`config.mk`:
```
export PLATFORM = asap7
export DESIGN_NAME = lsu_arbiter
export DESIGN_NICKNAME = d
export VERILOG_FILES = /design/src/rtl/lsu_arbiter.sv
export SDC_FILE = /design/constraint.sdc
export NUM_CORES = 1
export LEC_CHECK = 0
export BUFFER_PORTS_ARGS = -buffer_cell BUFx2_ASAP7_75t_R
export CORE_UTILIZATION = 51
export CORNER = BC
export DETAILED_ROUTE_END_ITERATION = 16
export PLACE_DENSITY = 0.88
export SETUP_SLACK_MARGIN = 40.0
export SLEW_MARGIN = 20
export SYNTH_ARGS = -nofsm -noshare
export SYNTH_HDL_FRONTEND = slang
export SYNTH_SLANG_ARGS = --single-unit
```
`constraint.sdc`:
```
# times in ps, capacitances in fF
create_clock -name clk -period 520 [get_ports clk]
set_input_delay 26 -clock clk [delete_from_list [all_inputs] [get_ports clk]]
set_output_delay 26 -clock clk [all_outputs]
set_load 1 [all_outputs]
```
`src/rtl/lsu_arbiter.sv`:
```
// lsu_arbiter: round-robin two-requester arbiter with bus lock in front of a single-ported LSU.
// Grant statistics counters are built only when LSU_ARB_STATS_EN is defined.
module lsu_arbiter #(
  parameter int unsigned MAX_LOCK = 16,
  parameter int unsigned CNT_W    = 16
) (
  input  logic             clk,
  input  logic             rst,
  input  logic             m0_req,
  input  logic             m0_we,
  input  logic [31:0]      m0_addr,
  input  logic [31:0]      m0_wdata,
  input  logic             m0_lock,
  output logic             m0_gnt,
  output logic             m0_rvalid,
  output logic [31:0]      m0_rdata,
  input  logic             m1_req,
  input  logic             m1_we,
  input  logic [31:0]      m1_addr,
  input  logic [31:0]      m1_wdata,
  input  logic             m1_lock,
  output logic             m1_gnt,
  output logic             m1_rvalid,
  output logic [31:0]      m1_rdata,
  output logic             o_lsu_we,
  output logic             o_lsu_re,
  output logic [31:0]      o_lsu_addr,
  output logic [31:0]      o_lsu_wdata,
  input  logic [31:0]      i_lsu_rdata,
  output logic [CNT_W-1:0] o_grant_cnt0,
  output logic [CNT_W-1:0] o_grant_cnt1
);

  typedef enum logic [1:0] {StUnlocked, StLocked0, StLocked1} lock_state_e;

  lock_state_e state_q, state_d;
  logic [7:0]  lock_cnt_q, lock_cnt_d;
  logic        last_gnt_q, last_gnt_d;
  logic        blk_vld_q, blk_vld_d;
  logic        blk_id_q, blk_id_d;
  logic        rvalid0_q, rvalid1_q;
  logic [31:0] rdata0_q, rdata1_q;
  logic        gnt0, gnt1, req0_eff, req1_eff;
  logic        owner, owner_lock;

  always_comb begin
    // After a forced release the old owner may not re-lock while the other side waits.
    req0_eff = m0_req & ~(blk_vld_q & ~blk_id_q & m1_req & m0_lock);
    req1_eff = m1_req & ~(blk_vld_q & blk_id_q & m0_req & m1_lock);
    gnt0 = 1'b0;
    gnt1 = 1'b0;
    case (state_q)
      StLocked0: gnt0 = m0_req;
      StLocked1: gnt1 = m1_req;
      default: begin
        if (req0_eff && req1_eff) begin
          gnt0 = last_gnt_q;
          gnt1 = ~last_gnt_q;
        end else begin
          gnt0 = req0_eff;
          gnt1 = req1_eff;
        end
      end
    endcase
    if (rst) begin
      gnt0 = 1'b0;
      gnt1 = 1'b0;
    end
  end

  always_comb begin
    state_d    = state_q;
    lock_cnt_d = lock_cnt_q;
    last_gnt_d = last_gnt_q;
    blk_vld_d  = blk_vld_q;
    blk_id_d   = blk_id_q;
    owner      = (state_q == StLocked1);
    owner_lock = owner ? m1_lock : m0_lock;
    if (gnt0) begin
      last_gnt_d = 1'b0;
    end else if (gnt1) begin
      last_gnt_d = 1'b1;
    end
    if (blk_vld_q && !(blk_id_q ? m0_req : m1_req)) begin
      blk_vld_d = 1'b0;
    end
    case (state_q)
      StLocked0, StLocked1: begin
        if (!owner_lock) begin
          state_d    = StUnlocked;
          lock_cnt_d = '0;
        end else if (lock_cnt_q == 8'(MAX_LOCK - 1)) begin
          state_d    = StUnlocked;
          lock_cnt_d = '0;
          last_gnt_d = owner;
          blk_vld_d  = 1'b1;
          blk_id_d   = owner;
        end else begin
          lock_cnt_d = lock_cnt_q + 8'd1;
        end
      end
      default: begin
        state_d    = StUnlocked;
        lock_cnt_d = '0;
        if (gnt0 && m0_lock) begin
          state_d = StLocked0;
        end else if (gnt1 && m1_lock) begin
          state_d = StLocked1;
        end
      end
    endcase
  end

  always_ff @(posedge clk or posedge rst) begin
    if (rst) begin
      state_q    <= StUnlocked;
      lock_cnt_q <= '0;
      last_gnt_q <= 1'b1;
      blk_vld_q  <= 1'b0;
      blk_id_q   <= 1'b0;
    end else begin
      state_q    <= state_d;
      lock_cnt_q <= lock_cnt_d;
      last_gnt_q <= last_gnt_d;
      blk_vld_q  <= blk_vld_d;
      blk_id_q   <= blk_id_d;
    end
  end

  always_comb begin
    o_lsu_we    = 1'b0;
    o_lsu_re    = 1'b0;
    o_lsu_addr  = '0;
    o_lsu_wdata = '0;
    if (gnt0) begin
      o_lsu_we    = m0_we;
      o_lsu_re    = ~m0_we;
      o_lsu_addr  = m0_addr & ~32'h3;
      o_lsu_wdata = m0_wdata;
    end else if (gnt1) begin
      o_lsu_we    = m1_we;
      o_lsu_re    = ~m1_we;
      o_lsu_addr  = m1_addr & ~32'h3;
      o_lsu_wdata = m1_wdata;
    end
  end

  always_ff @(posedge clk or posedge rst) begin
    if (rst) begin
      rvalid0_q <= 1'b0;
      rvalid1_q <= 1'b0;
      rdata0_q  <= '0;
      rdata1_q  <= '0;
    end else begin
      rvalid0_q <= gnt0 & ~m0_we;
      rvalid1_q <= gnt1 & ~m1_we;
      if (gnt0 && !m0_we) rdata0_q <= i_lsu_rdata;
      if (gnt1 && !m1_we) rdata1_q <= i_lsu_rdata;
    end
  end

  assign m0_gnt    = gnt0;
  assign m1_gnt    = gnt1;
  assign m0_rvalid = rvalid0_q;
  assign m1_rvalid = rvalid1_q;
  assign m0_rdata  = rdata0_q;
  assign m1_rdata  = rdata1_q;

`ifdef LSU_ARB_STATS_EN
  logic [CNT_W-1:0] cnt0_q, cnt1_q;

  always_ff @(posedge clk or posedge rst) begin
    if (rst) begin
      cnt0_q <= '0;
      cnt1_q <= '0;
    end else begin
      if (gnt0) cnt0_q <= cnt0_q + 1'b1;
      if (gnt1) cnt1_q <= cnt1_q + 1'b1;
    end
  end

  assign o_grant_cnt0 = cnt0_q;
  assign o_grant_cnt1 = cnt1_q;
`else
  assign o_grant_cnt0 = '0;
  assign o_grant_cnt1 = '0;
`endif

endmodule

```
==> qor.csv, run 1 <==
metric,value,unit
synth_seq_area_share,0.3700,
powerDensity,7005,nW/µm²
drive_gt1_frac,0.5356,
clk_path_buf_depth,2,
wire_per_inst,2.237,µm
dieArea,213.1,µm²
worstSetupPathType,flip-flop to output pin,
post-dp-hpwl,1734,µm
final_hold_viol_count,0,
first_iter_violations,92,
rr_worst_depth,6,
tritoncts,done,
vias,6972,
fin_crit_sh,0.7841,
yosys-top-cells-area,"DFFASRHQNx1, AO22x1, AO211x2",
start_util,0.5201,
pre_cts_slack,164.1,ps
post-synth-top-area-fraction,0.3700,
hold_end,state_q[0],
antenna_cells,0,
cts_made_buffers,9,
setup_viol,0,
syn-cell-area,80.93,µm²
vias_per_cell,6.835,
cp-start-kind,flip-flop,
r2r_slack,202,ps
fin_tns_setup,0,ps
hold_path_class,input pin to flip-flop,
critPathMaxFanout,64,
layout_common_cells,"BUFx2, DFFASRHQNx1, TIEHIx1",
r2r_start,state_q[0],
post-synth-top-area-cell,DFFASRHQNx1,
fp.dieH,14.60,µm
nNetsFinal,1091,
drt_wl_total,2282,µm
rows,46,
fin_crit,407.7,ps
clock-root-buffer,BUFx4,
syn_avg_cell_area,0.1466,µm²
core_area,155.6,µm²
fin_ws,112.3,ps
cts_max_level,3,
power,0.7528,mW
path_cells,INVx1 > AO211x2 > AO211x2 > NAND2x2 > AO22x1 > BUFx2,
final_antenna_net_count,0,
fin_skew,3.205,ps
die_w,14.60,µm
slew_viol_final,0,
pin_count,334,
cp-end-kind,output pin,
seq_area,29.95,µm²
ir_worst_vdd,2.360,mV
syn2layout_area_growth,32.77,%
drcViolationCount,0,
tightest_slew,249.3,ps
cap_violations,0,
cp.required,494,ps
grt_max_degree,80,
cpMaxStageDelayCell,NAND2x2,
maxSlewHeadroom,0.2209,
final_common_cell,BUFx2,
numClockSinks,79,
grt_pass1_wl,3390,µm
rsz0062_at_grt,no,
grt_overflow,0,
status,"complete, no violations",
ys_ff_latch,79,
min-delay-start,m0_lock,
crit_top_cell,AO211x2,
multi_input_area,40.56,µm²
grt_usage,0.1265,
yosys_warnings,1,
hold_ws,1.759,ps
dr.pass1.iters,4,
ys_types,31,
slowest_delay,92,ps
synth_cells,552,
fillCellCount,781,
worstSkewPairLatency,47,ps
cts.clk_slew.worst_paths,17,ps
static-leakage-power,48.37,nW
gp_congestion,0.6226,
grt_pass1_vias,6607,
arrival,382,ps
r2r_end,m1_rdata[18],
numPortBuffers,295,
whs_path_depth,3,
max_freq,2453,MHz
==> worst max-delay path by stage <==
stage	from	to	depth (start not counted)
after global routing	state_q[0]	o_lsu_wdata[0]	6
after CTS	state_q[0]	o_lsu_wdata[0]	6
after global placement	rst	o_lsu_wdata[0]	6
after detailed placement	rst	o_lsu_wdata[0]	6
after floorplan	rst	o_lsu_re	8
final	state_q[0]	o_lsu_wdata[0]	6
==> logic make-up after synthesis <==
logic type | count (synthesis) | synth area share
AO/OA/AOI/OAI | 210 | 0.3853
XOR/XNOR | 4 | 0.007926
buffers and inverters | 159 | 0.1279
flip-flops | 79 | 0.3700
other | 2 | 0.001081
AND/OR/NAND/NOR | 98 | 0.1077
==> metal layers <==
metal  share of wire  track usage  up-vias  routed length, µm
M1                 -            -     2524                  -
M2              0.29       0.2276     3654                659
M4              0.16      0.07553      182                354
M6                 0            0        0                  0
M5             0.067      0.05105        0                153
M7                 0            0        -                  0
M3              0.49       0.2656      612               1114
==> power breakdown <==
group / switching, mW / internal [mW] / leakage, nW
combinational: 0.155 / 0.180 / 38.3
clock: 0.0804 / 0.0666 / 1.22
sequential: 0.0250 / 0.246 / 8.86
total: 0.260 / 0.493 / 48.4
==> sequential cells by signal (all words and copies together), names as in the netlist <==
name,flops
m0_rvalid,1
lock_cnt_q,8
m0_rdata,32
blk_vld_q,1
m1_rdata,32
m1_rvalid,1
last_gnt_q,1
state_q,2
blk_id_q,1
==> critical path: cells and delay by family, from the launching register on <==
kind                   cells  cell delay (ps)
AOI/OAI and AO/OA          3              123
and+or+nand+nor            1               92
DFF                        1               59
buffers and inverters      2               36
==> stage by stage <==
step | instances | area [µm²] | utilization
3_3_place_gp | 972 | 103.5 | 0.6652
5_1_grt | 1020 | 107.5 | 0.6906
6_report | 1020 | 107.5 | 0.6906
2_1_floorplan | 663 | 85.79 | -
3_5_place_dp | 972 | 103.5 | 0.6652
4_1_cts | 1020 | 107.5 | 0.6906
==> final cells by class <==
| class | count | share of cell area |
|---|---|---|
| multi-input cells | 312 | 0.3775 |
| inverters | 76 | 0.03134 |
| clock inverters | 2 | 0.001628 |
| well taps | 92 | 0.02497 |
| tie cells | 113 | 0.04600 |
| flip-flops and latches | 79 | 0.2787 |
| clock buffers | 14 | 0.01343 |
| repair buffers | 332 | 0.2265 |
==> timing repair <==
| item | 4_1_cts | 5_1_grt |
|---|---|---|
| setup buffers | 0 | 0 |
| endpoints found under the hold margin | 32 | 0 |
| resized for setup | 0 | 0 |
| hold buffers | 32 | 0 |
==> synth_stat cells, drive strengths merged <==
master / instances
XNOR2: 1
OA21: 66
OR3: 7
AOI21: 3
TIELO: 1
AO21: 5
AND2: 37
AND3: 6
AO211: 34
DFFASRHQN: 79
AND4: 3
AOI221: 32
XOR2: 3
OAI21: 4
OR4: 2
NOR2: 34
OA211: 1
BUF: 83
AO22: 63
OR2: 1
AOI211: 2
TIEHI: 1
NAND2: 8
INV: 76
Note: power is estimated with default switching activity, not from simulation.
==> inputs of run 2 (changes only) <==
--- a/config.mk
+++ b/config.mk
@@ -6,10 +6,10 @@
 export NUM_CORES = 1
 export LEC_CHECK = 0
 export BUFFER_PORTS_ARGS = -buffer_cell BUFx2_ASAP7_75t_R
-export CORE_UTILIZATION = 51
+export CORE_UTILIZATION = 43
 export CORNER = BC
 export DETAILED_ROUTE_END_ITERATION = 16
-export PLACE_DENSITY = 0.88
+export PLACE_DENSITY = 0.79
 export SETUP_SLACK_MARGIN = 40.0
 export SLEW_MARGIN = 20
 export SYNTH_ARGS = -nofsm -noshare
==> constraint.sdc (replaced) <==
# times in ps, capacitances in fF
create_clock -name clk -period 340 [get_ports clk]
set_input_delay 17 -clock clk [delete_from_list [all_inputs] [get_ports clk]]
set_output_delay 17 -clock clk [all_outputs]
set_load 1 [all_outputs]
==> run 2 against run 1 <==
Against the previous run:
- first-iteration DRC count is 37% higher
- power is 56% higher
- wire length is 3.7% higher
==> qor.csv, run 2 (synthesized netlist as in run 1, its figures left out) <==
metric,value,unit,change
vias,7018,,"was 6,972"
core_area,184.4,µm²,was 155.6 µm²
powerDensity,10610,nW/µm²,was 7005 nW/µm²
hold_path_class,input pin to flip-flop,,unchanged
p_int,0.7745,mW,was 0.4926 mW
fp.dieH,15.72,µm,was 14.60 µm
crit_family,simple AND/OR/NAND/NOR gates,,was compound AO/OA/AOI/OAI gates
p_sw,0.3976,mW,was 0.2602 mW
final_common_cell,BUFx2,,unchanged
numPortBuffers,295,,unchanged
tightest_slew,141.4,ps,was 249.3 ps
wl_m3,1149,µm,was 1114 µm
fin_crit_sh,0.8536,,
grt_use_m3,0.2364,,was 0.2656
wl_m2,723,µm,was 659 µm
cp-start-kind,flip-flop,,unchanged
fillCellCount,962,,was 781
grt_pass1_wl,3551,µm,was 3390 µm
grt_overflow,0,,unchanged
cpMaxStageDelayCell,DFFASRHQNx1,,was NAND2x2
static-leakage-power,50.58,nW,was 48.37 nW
fin_tns_setup,0,ps,unchanged
grt_usage,0.1148,,was 0.1265
comb_power_share,0.440,,was 0.444
grt_pass1_vias,6699,,"was 6,607"
cp.required,323,ps,was 494 ps
power,1.172,mW,was 0.7528 mW
rsz0062_at_grt,no,,unchanged
gp_congestion,0.6005,,was 0.6226
cap_violations,0,,unchanged
start_util,0.4388,,was 0.5201
hold_ws,1.085,ps,was 1.759 ps
worstSetupPathType,flip-flop to output pin,,unchanged
crit_buf_inv,2,,unchanged
arrival,273,ps,was 382 ps
setup_viol,0,,unchanged
max_freq,3446,MHz,
dieArea,247.1,µm²,was 213.1 µm²
final_hold_viol_count,0,,unchanged
grt_use_m2,0.2159,,was 0.2276
post-dp-hpwl,1788,µm,was 1734 µm
r2r_slack,81,ps,was 202 ps
ir_worst_vdd,2.546,mV,was 2.360 mV
die_w,15.72,µm,was 14.60 µm
layout_common_cells,"BUFx2, DFFASRHQNx1, TIEHIx1",,unchanged
grt_max_degree,81,,was 80
worstSkewPairLatency,48,ps,was 47 ps
cts_max_level,3,,unchanged
drive_gt1_frac,0.5501,,was 0.5356
syn2layout_area_growth,36.46,%,was 32.77%
antenna_cells,0,,unchanged
seqPwrFrac,0.353,,was 0.361
gr-usage-m4,0.06413,,was 0.07553
numClockSinks,79,,unchanged
p_clk_frac,0.207,,was 0.195
maxSlewHeadroom,0.5582,,was 0.2209
swShare,0.3392,,was 0.3456
slowest_delay,58,ps,was 92 ps
wl_m4,342,µm,was 354 µm
fin_crit,290.2,ps,
drt_wl_total,2366,µm,was 2282 µm
status,"complete, no violations",,unchanged
wire_per_inst,2.236,µm,was 2.237 µm
path_cells,INVx1 > OR4x1 > NAND2x2 > AO22x1 > BUFx2,,was INVx1 > AO211x2 > AO211x2 > NAND2x2 > AO22x1 > BUFx2
cts.clk_slew.worst_paths,18,ps,was 17 ps
cts_made_buffers,9,,unchanged
nNetsFinal,1121,,"was 1,091"
drcViolationCount,0,,unchanged
critPathMaxFanout,32,,was 64
cp-end-kind,output pin,,unchanged
clock-root-buffer,BUFx4,,unchanged
first_iter_violations,126,,was 92
vias_per_cell,6.633,,was 6.835
pin_count,334,,unchanged
slew_viol_final,0,,unchanged
rows,50,,was 46
dr.pass1.iters,4,,unchanged
top_usage_layer,M3,,unchanged
fin_skew,3.877,ps,was 3.205 ps
final_antenna_net_count,0,,unchanged
clk_path_buf_depth,2,,unchanged
tritoncts,done,,unchanged
==> run 2: changes by cell type in the layout (fill, tap and decap cells not counted), sizes merged <==
cell   before  now
BUF       346  375
NAND2       8    9
==> run 2: what timing repair did <==
item                                    in CTS  in global routing
endpoints found under the hold margin       68                  6
setup buffers                                0                  2
resized for setup                            1                  0
hold buffers                                45                  6
pin swaps                                    0                  1
cloned                                       1                  0
endpoints found under the setup margin      34                 39
==> run 2: final cells by class <==
cell class,count,area [µm²],area share
Clock buffer,14,1.648,0.01492
Clock inverter,2,0.1458,0.001320
Inverter,76,3.368,0.03049
Multi-Input combinational cell,313,40.71,0.3686
Sequential cell,79,29.95,0.2712
Tap cell,100,2.916,0.02640
Tie cell,113,4.943,0.04475
Timing Repair Buffer,361,26.77,0.2424
==> run 2: routing by layer <==
| layer | part of all wire | vias up |
|---|---|---|
| M3 | 0.49 | 582 |
| M2 | 0.31 | 3673 |
| M7 | 0 | - |
| M5 | 0.063 | 2 |
| M6 | 0 | 2 |
| M1 | - | 2585 |
| M4 | 0.14 | 174 |
==> run 2: through the flow <==
| stage | std cells | util | cell area (µm²) | worst slack (ps) |
|---|---|---|---|---|
| final | 1058 | 0.5988 | 110.4 | 49.79 |
| after global routing | 1058 | 0.5988 | 110.4 | 42.76 |
| after CTS | 1050 | 0.5955 | 109.8 | 43.38 |
| after detailed placement | 988 | 0.5672 | 104.6 | 89.79 |
| after global placement | 988 | 0.5672 | 104.6 | 90.00 |
| after floorplan | 663 | - | 85.80 | 94.37 |
==> run 2: power groups by stage <==
stage | combinational, mW | sequential (mW) | clock, mW
finish | 0.516 | 0.414 | 0.242
global route | 0.542 | 0.418 | 0.254
CTS | 0.516 | 0.414 | 0.244
detailed placement | 0.502 | 0.422 | 0
global placement | 0.499 | 0.421 | 0
floorplan | 0.332 | 0.417 | 0
==> run 2: path summary, 6_finish.rpt <==
| kind | from | end | depth (start not counted) |
|---|---|---|---|
| setup / recovery | state_q[0] | o_lsu_addr[8] | 5 |
| hold / removal | i_lsu_rdata[7] | m0_rdata[7] | 4 |
| setup reg to reg | blk_id_q | m0_rdata[29] | 7 |
| hold reg to reg | blk_vld_q | blk_vld_q | 1 |
| max in group asynchronous | rst | last_gnt_q | 3 |
| min in group asynchronous | rst | m0_rdata[1] | 3 |
==> run 2: worst min-delay path, stage by stage <==
cell      delay, ps
BUFx2            10
BUFx2            14
NOR2x1            8
AOI221x1         12
==> inputs of run 3 (changes only) <==
--- a/config.mk
+++ b/config.mk
@@ -6,10 +6,10 @@
 export NUM_CORES = 1
 export LEC_CHECK = 0
 export BUFFER_PORTS_ARGS = -buffer_cell BUFx2_ASAP7_75t_R
-export CORE_UTILIZATION = 43
+export CORE_UTILIZATION = 51
 export CORNER = BC
 export DETAILED_ROUTE_END_ITERATION = 16
-export PLACE_DENSITY = 0.79
+export PLACE_DENSITY = 0.88
 export SETUP_SLACK_MARGIN = 40.0
 export SLEW_MARGIN = 20
 export SYNTH_ARGS = -nofsm -noshare
==> constraint.sdc (replaced) <==
# times in ps, capacitances in fF
create_clock -name clk -period 360 [get_ports clk]
set_input_delay 18 -clock clk [delete_from_list [all_inputs] [get_ports clk]]
set_output_delay 18 -clock clk [all_outputs]
set_load 1 [all_outputs]
==> run 3 against run 2 <==
Against the previous run:
- global-route usage is 1.3 points higher
- critical path type unchanged
- wire length fell by 2.2%
- register-to-register slack improved by 5 ps
- clock power decreased by 3%
- cell area shrank 0.94%
- sequential power decreased by 5.3%
- via count is 1.2% higher
==> qor.csv, run 3 (synthesized netlist as in run 1, its figures left out) <==
metric,value,unit,change
grt_pass1_vias,6667,,"was 6,699"
fin_skew,3.253,ps,was 3.877 ps
cp.required,342,ps,was 323 ps
numPortBuffers,295,,unchanged
p_clk_frac,0.211,,was 0.207
fillCellCount,802,,was 962
setup_viol,0,,unchanged
clock-root-buffer,BUFx4,,unchanged
start_util,0.5201,,was 0.4388
slew_viol_final,0,,unchanged
first_iter_violations,140,,was 126
critPathMaxFanout,34,,was 32
die_w,14.60,µm,was 15.72 µm
grt_use_m2,0.2336,,was 0.2159
swShare,0.3431,,was 0.3392
clk_path_buf_depth,2,,unchanged
max_freq,3224,MHz,
maxSlewHeadroom,0.4970,,was 0.5582
grt_max_degree,81,,unchanged
p_sw,0.3823,mW,was 0.3976 mW
static-leakage-power,50.11,nW,was 50.58 nW
core_area,155.6,µm²,was 184.4 µm²
worstSetupPathType,flip-flop to output pin,,unchanged
dieArea,213.1,µm²,was 247.1 µm²
cp-start-kind,flip-flop,,unchanged
pre_cts_slack,105.6,ps,was 89.79 ps
fin_ws,49.87,ps,was 49.79 ps
r2r_start,blk_id_q,,unchanged
worstSkewPairLatency,48,ps,about the same
drt_wl_total,2313,µm,was 2366 µm
comb_power_share,0.437,,was 0.440
seqPwrFrac,0.352,,was 0.353
startpoint,blk_id_q,,was state_q[0]
gr-usage-m4,0.07889,,was 0.06413
hold_path_class,input pin to flip-flop,,unchanged
cts.clk_slew.worst_paths,19,ps,was 18 ps
final_hold_viol_count,0,,unchanged
rsz0062_at_grt,no,,unchanged
cap_violations,0,,unchanged
min-delay-start,i_lsu_rdata[15],,was i_lsu_rdata[7]
syn2layout_area_growth,35.18,%,was 36.46%
numClockSinks,79,,unchanged
drive_gt1_frac,0.5438,,was 0.5501
postCtsSetupBuffers,0,,unchanged
p_int,0.7319,mW,was 0.7745 mW
nNetsFinal,1110,,"was 1,121"
arrival,292,ps,was 273 ps
antenna_cells,0,,unchanged
pin_count,334,,unchanged
vias,7099,,"was 7,018"
fin_crit,310.1,ps,
rows,46,,was 50
tightest_slew,161.0,ps,was 141.4 ps
grt_usage,0.1279,,was 0.1148
drcViolationCount,0,,unchanged
dr.pass1.iters,4,,unchanged
wire_per_inst,2.226,µm,was 2.236 µm
fp.dieH,14.60,µm,was 15.72 µm
final_antenna_net_count,0,,unchanged
powerDensity,10180,nW/µm²,"was 10,610 nW/µm²"
ir_worst_vdd,3.254,mV,was 2.546 mV
grt_pass1_wl,3434,µm,was 3551 µm
final_common_cell,BUFx2,,unchanged
cts_made_buffers,9,,unchanged
status,"complete, no violations",,unchanged
top_usage_layer,M3,,unchanged
cp-end-kind,output pin,,unchanged
grt_use_m3,0.2717,,was 0.2364
tritoncts,done,,unchanged
gp_congestion,0.6271,,was 0.6005
vias_per_cell,6.833,,was 6.633
grt_overflow,0,,unchanged
post-dp-hpwl,1775,µm,was 1788 µm
fin_crit_sh,0.8615,,
fin_tns_setup,0,ps,unchanged
cts_max_level,3,,unchanged
layout_common_cells,"BUFx2, DFFASRHQNx1, TIEHIx1",,unchanged
-- run 3: cell count changes in the layout (fill, tap and decap cells not counted) --
| cell | delta |
|---|---|
| INVx3 | +1 |
| BUFx2 | -12 |
| BUFx8 | -1 |
| BUFx3 | -1 |
| BUFx12 | +1 |
| NAND2x2 | -1 |
| AO21x1 | +1 |
| INVx4 | +1 |
-- run 3: critical path: stages, from the launching register on --
cell	delay [ps]
DFFASRHQNx1	56
NAND2x1	11
OR3x1	26
AND3x1	21
AO21x1	66
AO22x1	42
BUFx2	16
-- run 3: routing by layer --
metal / share of wire / routed length [µm]
M4: 0.16 / 378
M3: 0.50 / 1153
M2: 0.28 / 650
M6: 0 / 0
M5: 0.056 / 130
M7: 0 / 0
-- run 3: layout make-up --
| cell class | instances | area [µm²] | share of cell area |
|---|---|---|---|
| clock buffers | 12 | 1.560 | 0.01426 |
| clock inverters | 4 | 0.3062 | 0.002799 |
| inverters | 76 | 3.368 | 0.03078 |
| multi-input cells | 313 | 40.65 | 0.3715 |
| flip-flops and latches | 79 | 29.95 | 0.2737 |
| well taps | 92 | 2.683 | 0.02452 |
| tie cells | 113 | 4.943 | 0.04518 |
| repair buffers | 350 | 25.95 | 0.2372 |
-- run 3: power by group through the flow --
stage	logic, mW	registers (mW)	clock network (mW)
after global placement	0.470	0.398	0
after floorplan	0.314	0.394	0
after CTS	0.486	0.392	0.237
final	0.487	0.392	0.235
after global routing	0.509	0.395	0.247
after detailed placement	0.475	0.399	0
-- run 3: repair_timing --
item	4_1_cts	5_1_grt
endpoints found under the hold margin	67	3
hold buffers	38	3
setup endpoints to repair	0	38
gates resized for setup	0	0
-- run 3: worst paths after layout --
check / slack, ps / end / cells past startpoint
min in group asynchronous: 8 / m0_rdata[3] / 3
worst max-delay path: 50 / o_lsu_wdata[26] / 6
worst min-delay path: 0.9 / m0_rdata[15] / 4
worst max register to register: 86 / m0_rdata[21] / 6
worst min register to register: 41 / blk_vld_q / 1
max in group asynchronous: 302 / last_gnt_q / 3
-- run 3: metrics by stage --
step	power, mW	hold slack [ps]	cells	utilization	cell area (µm²)
after floorplan	0.7081	25.88	663	-	85.80
after global placement	0.8678	40.30	981	0.6714	104.5
after detailed placement	0.8744	40.77	981	0.6714	104.5
after CTS	1.115	0.1075	1035	0.7012	109.1
after global routing	1.151	0.03337	1039	0.7031	109.4
final	1.114	0.8713	1039	0.7031	109.4
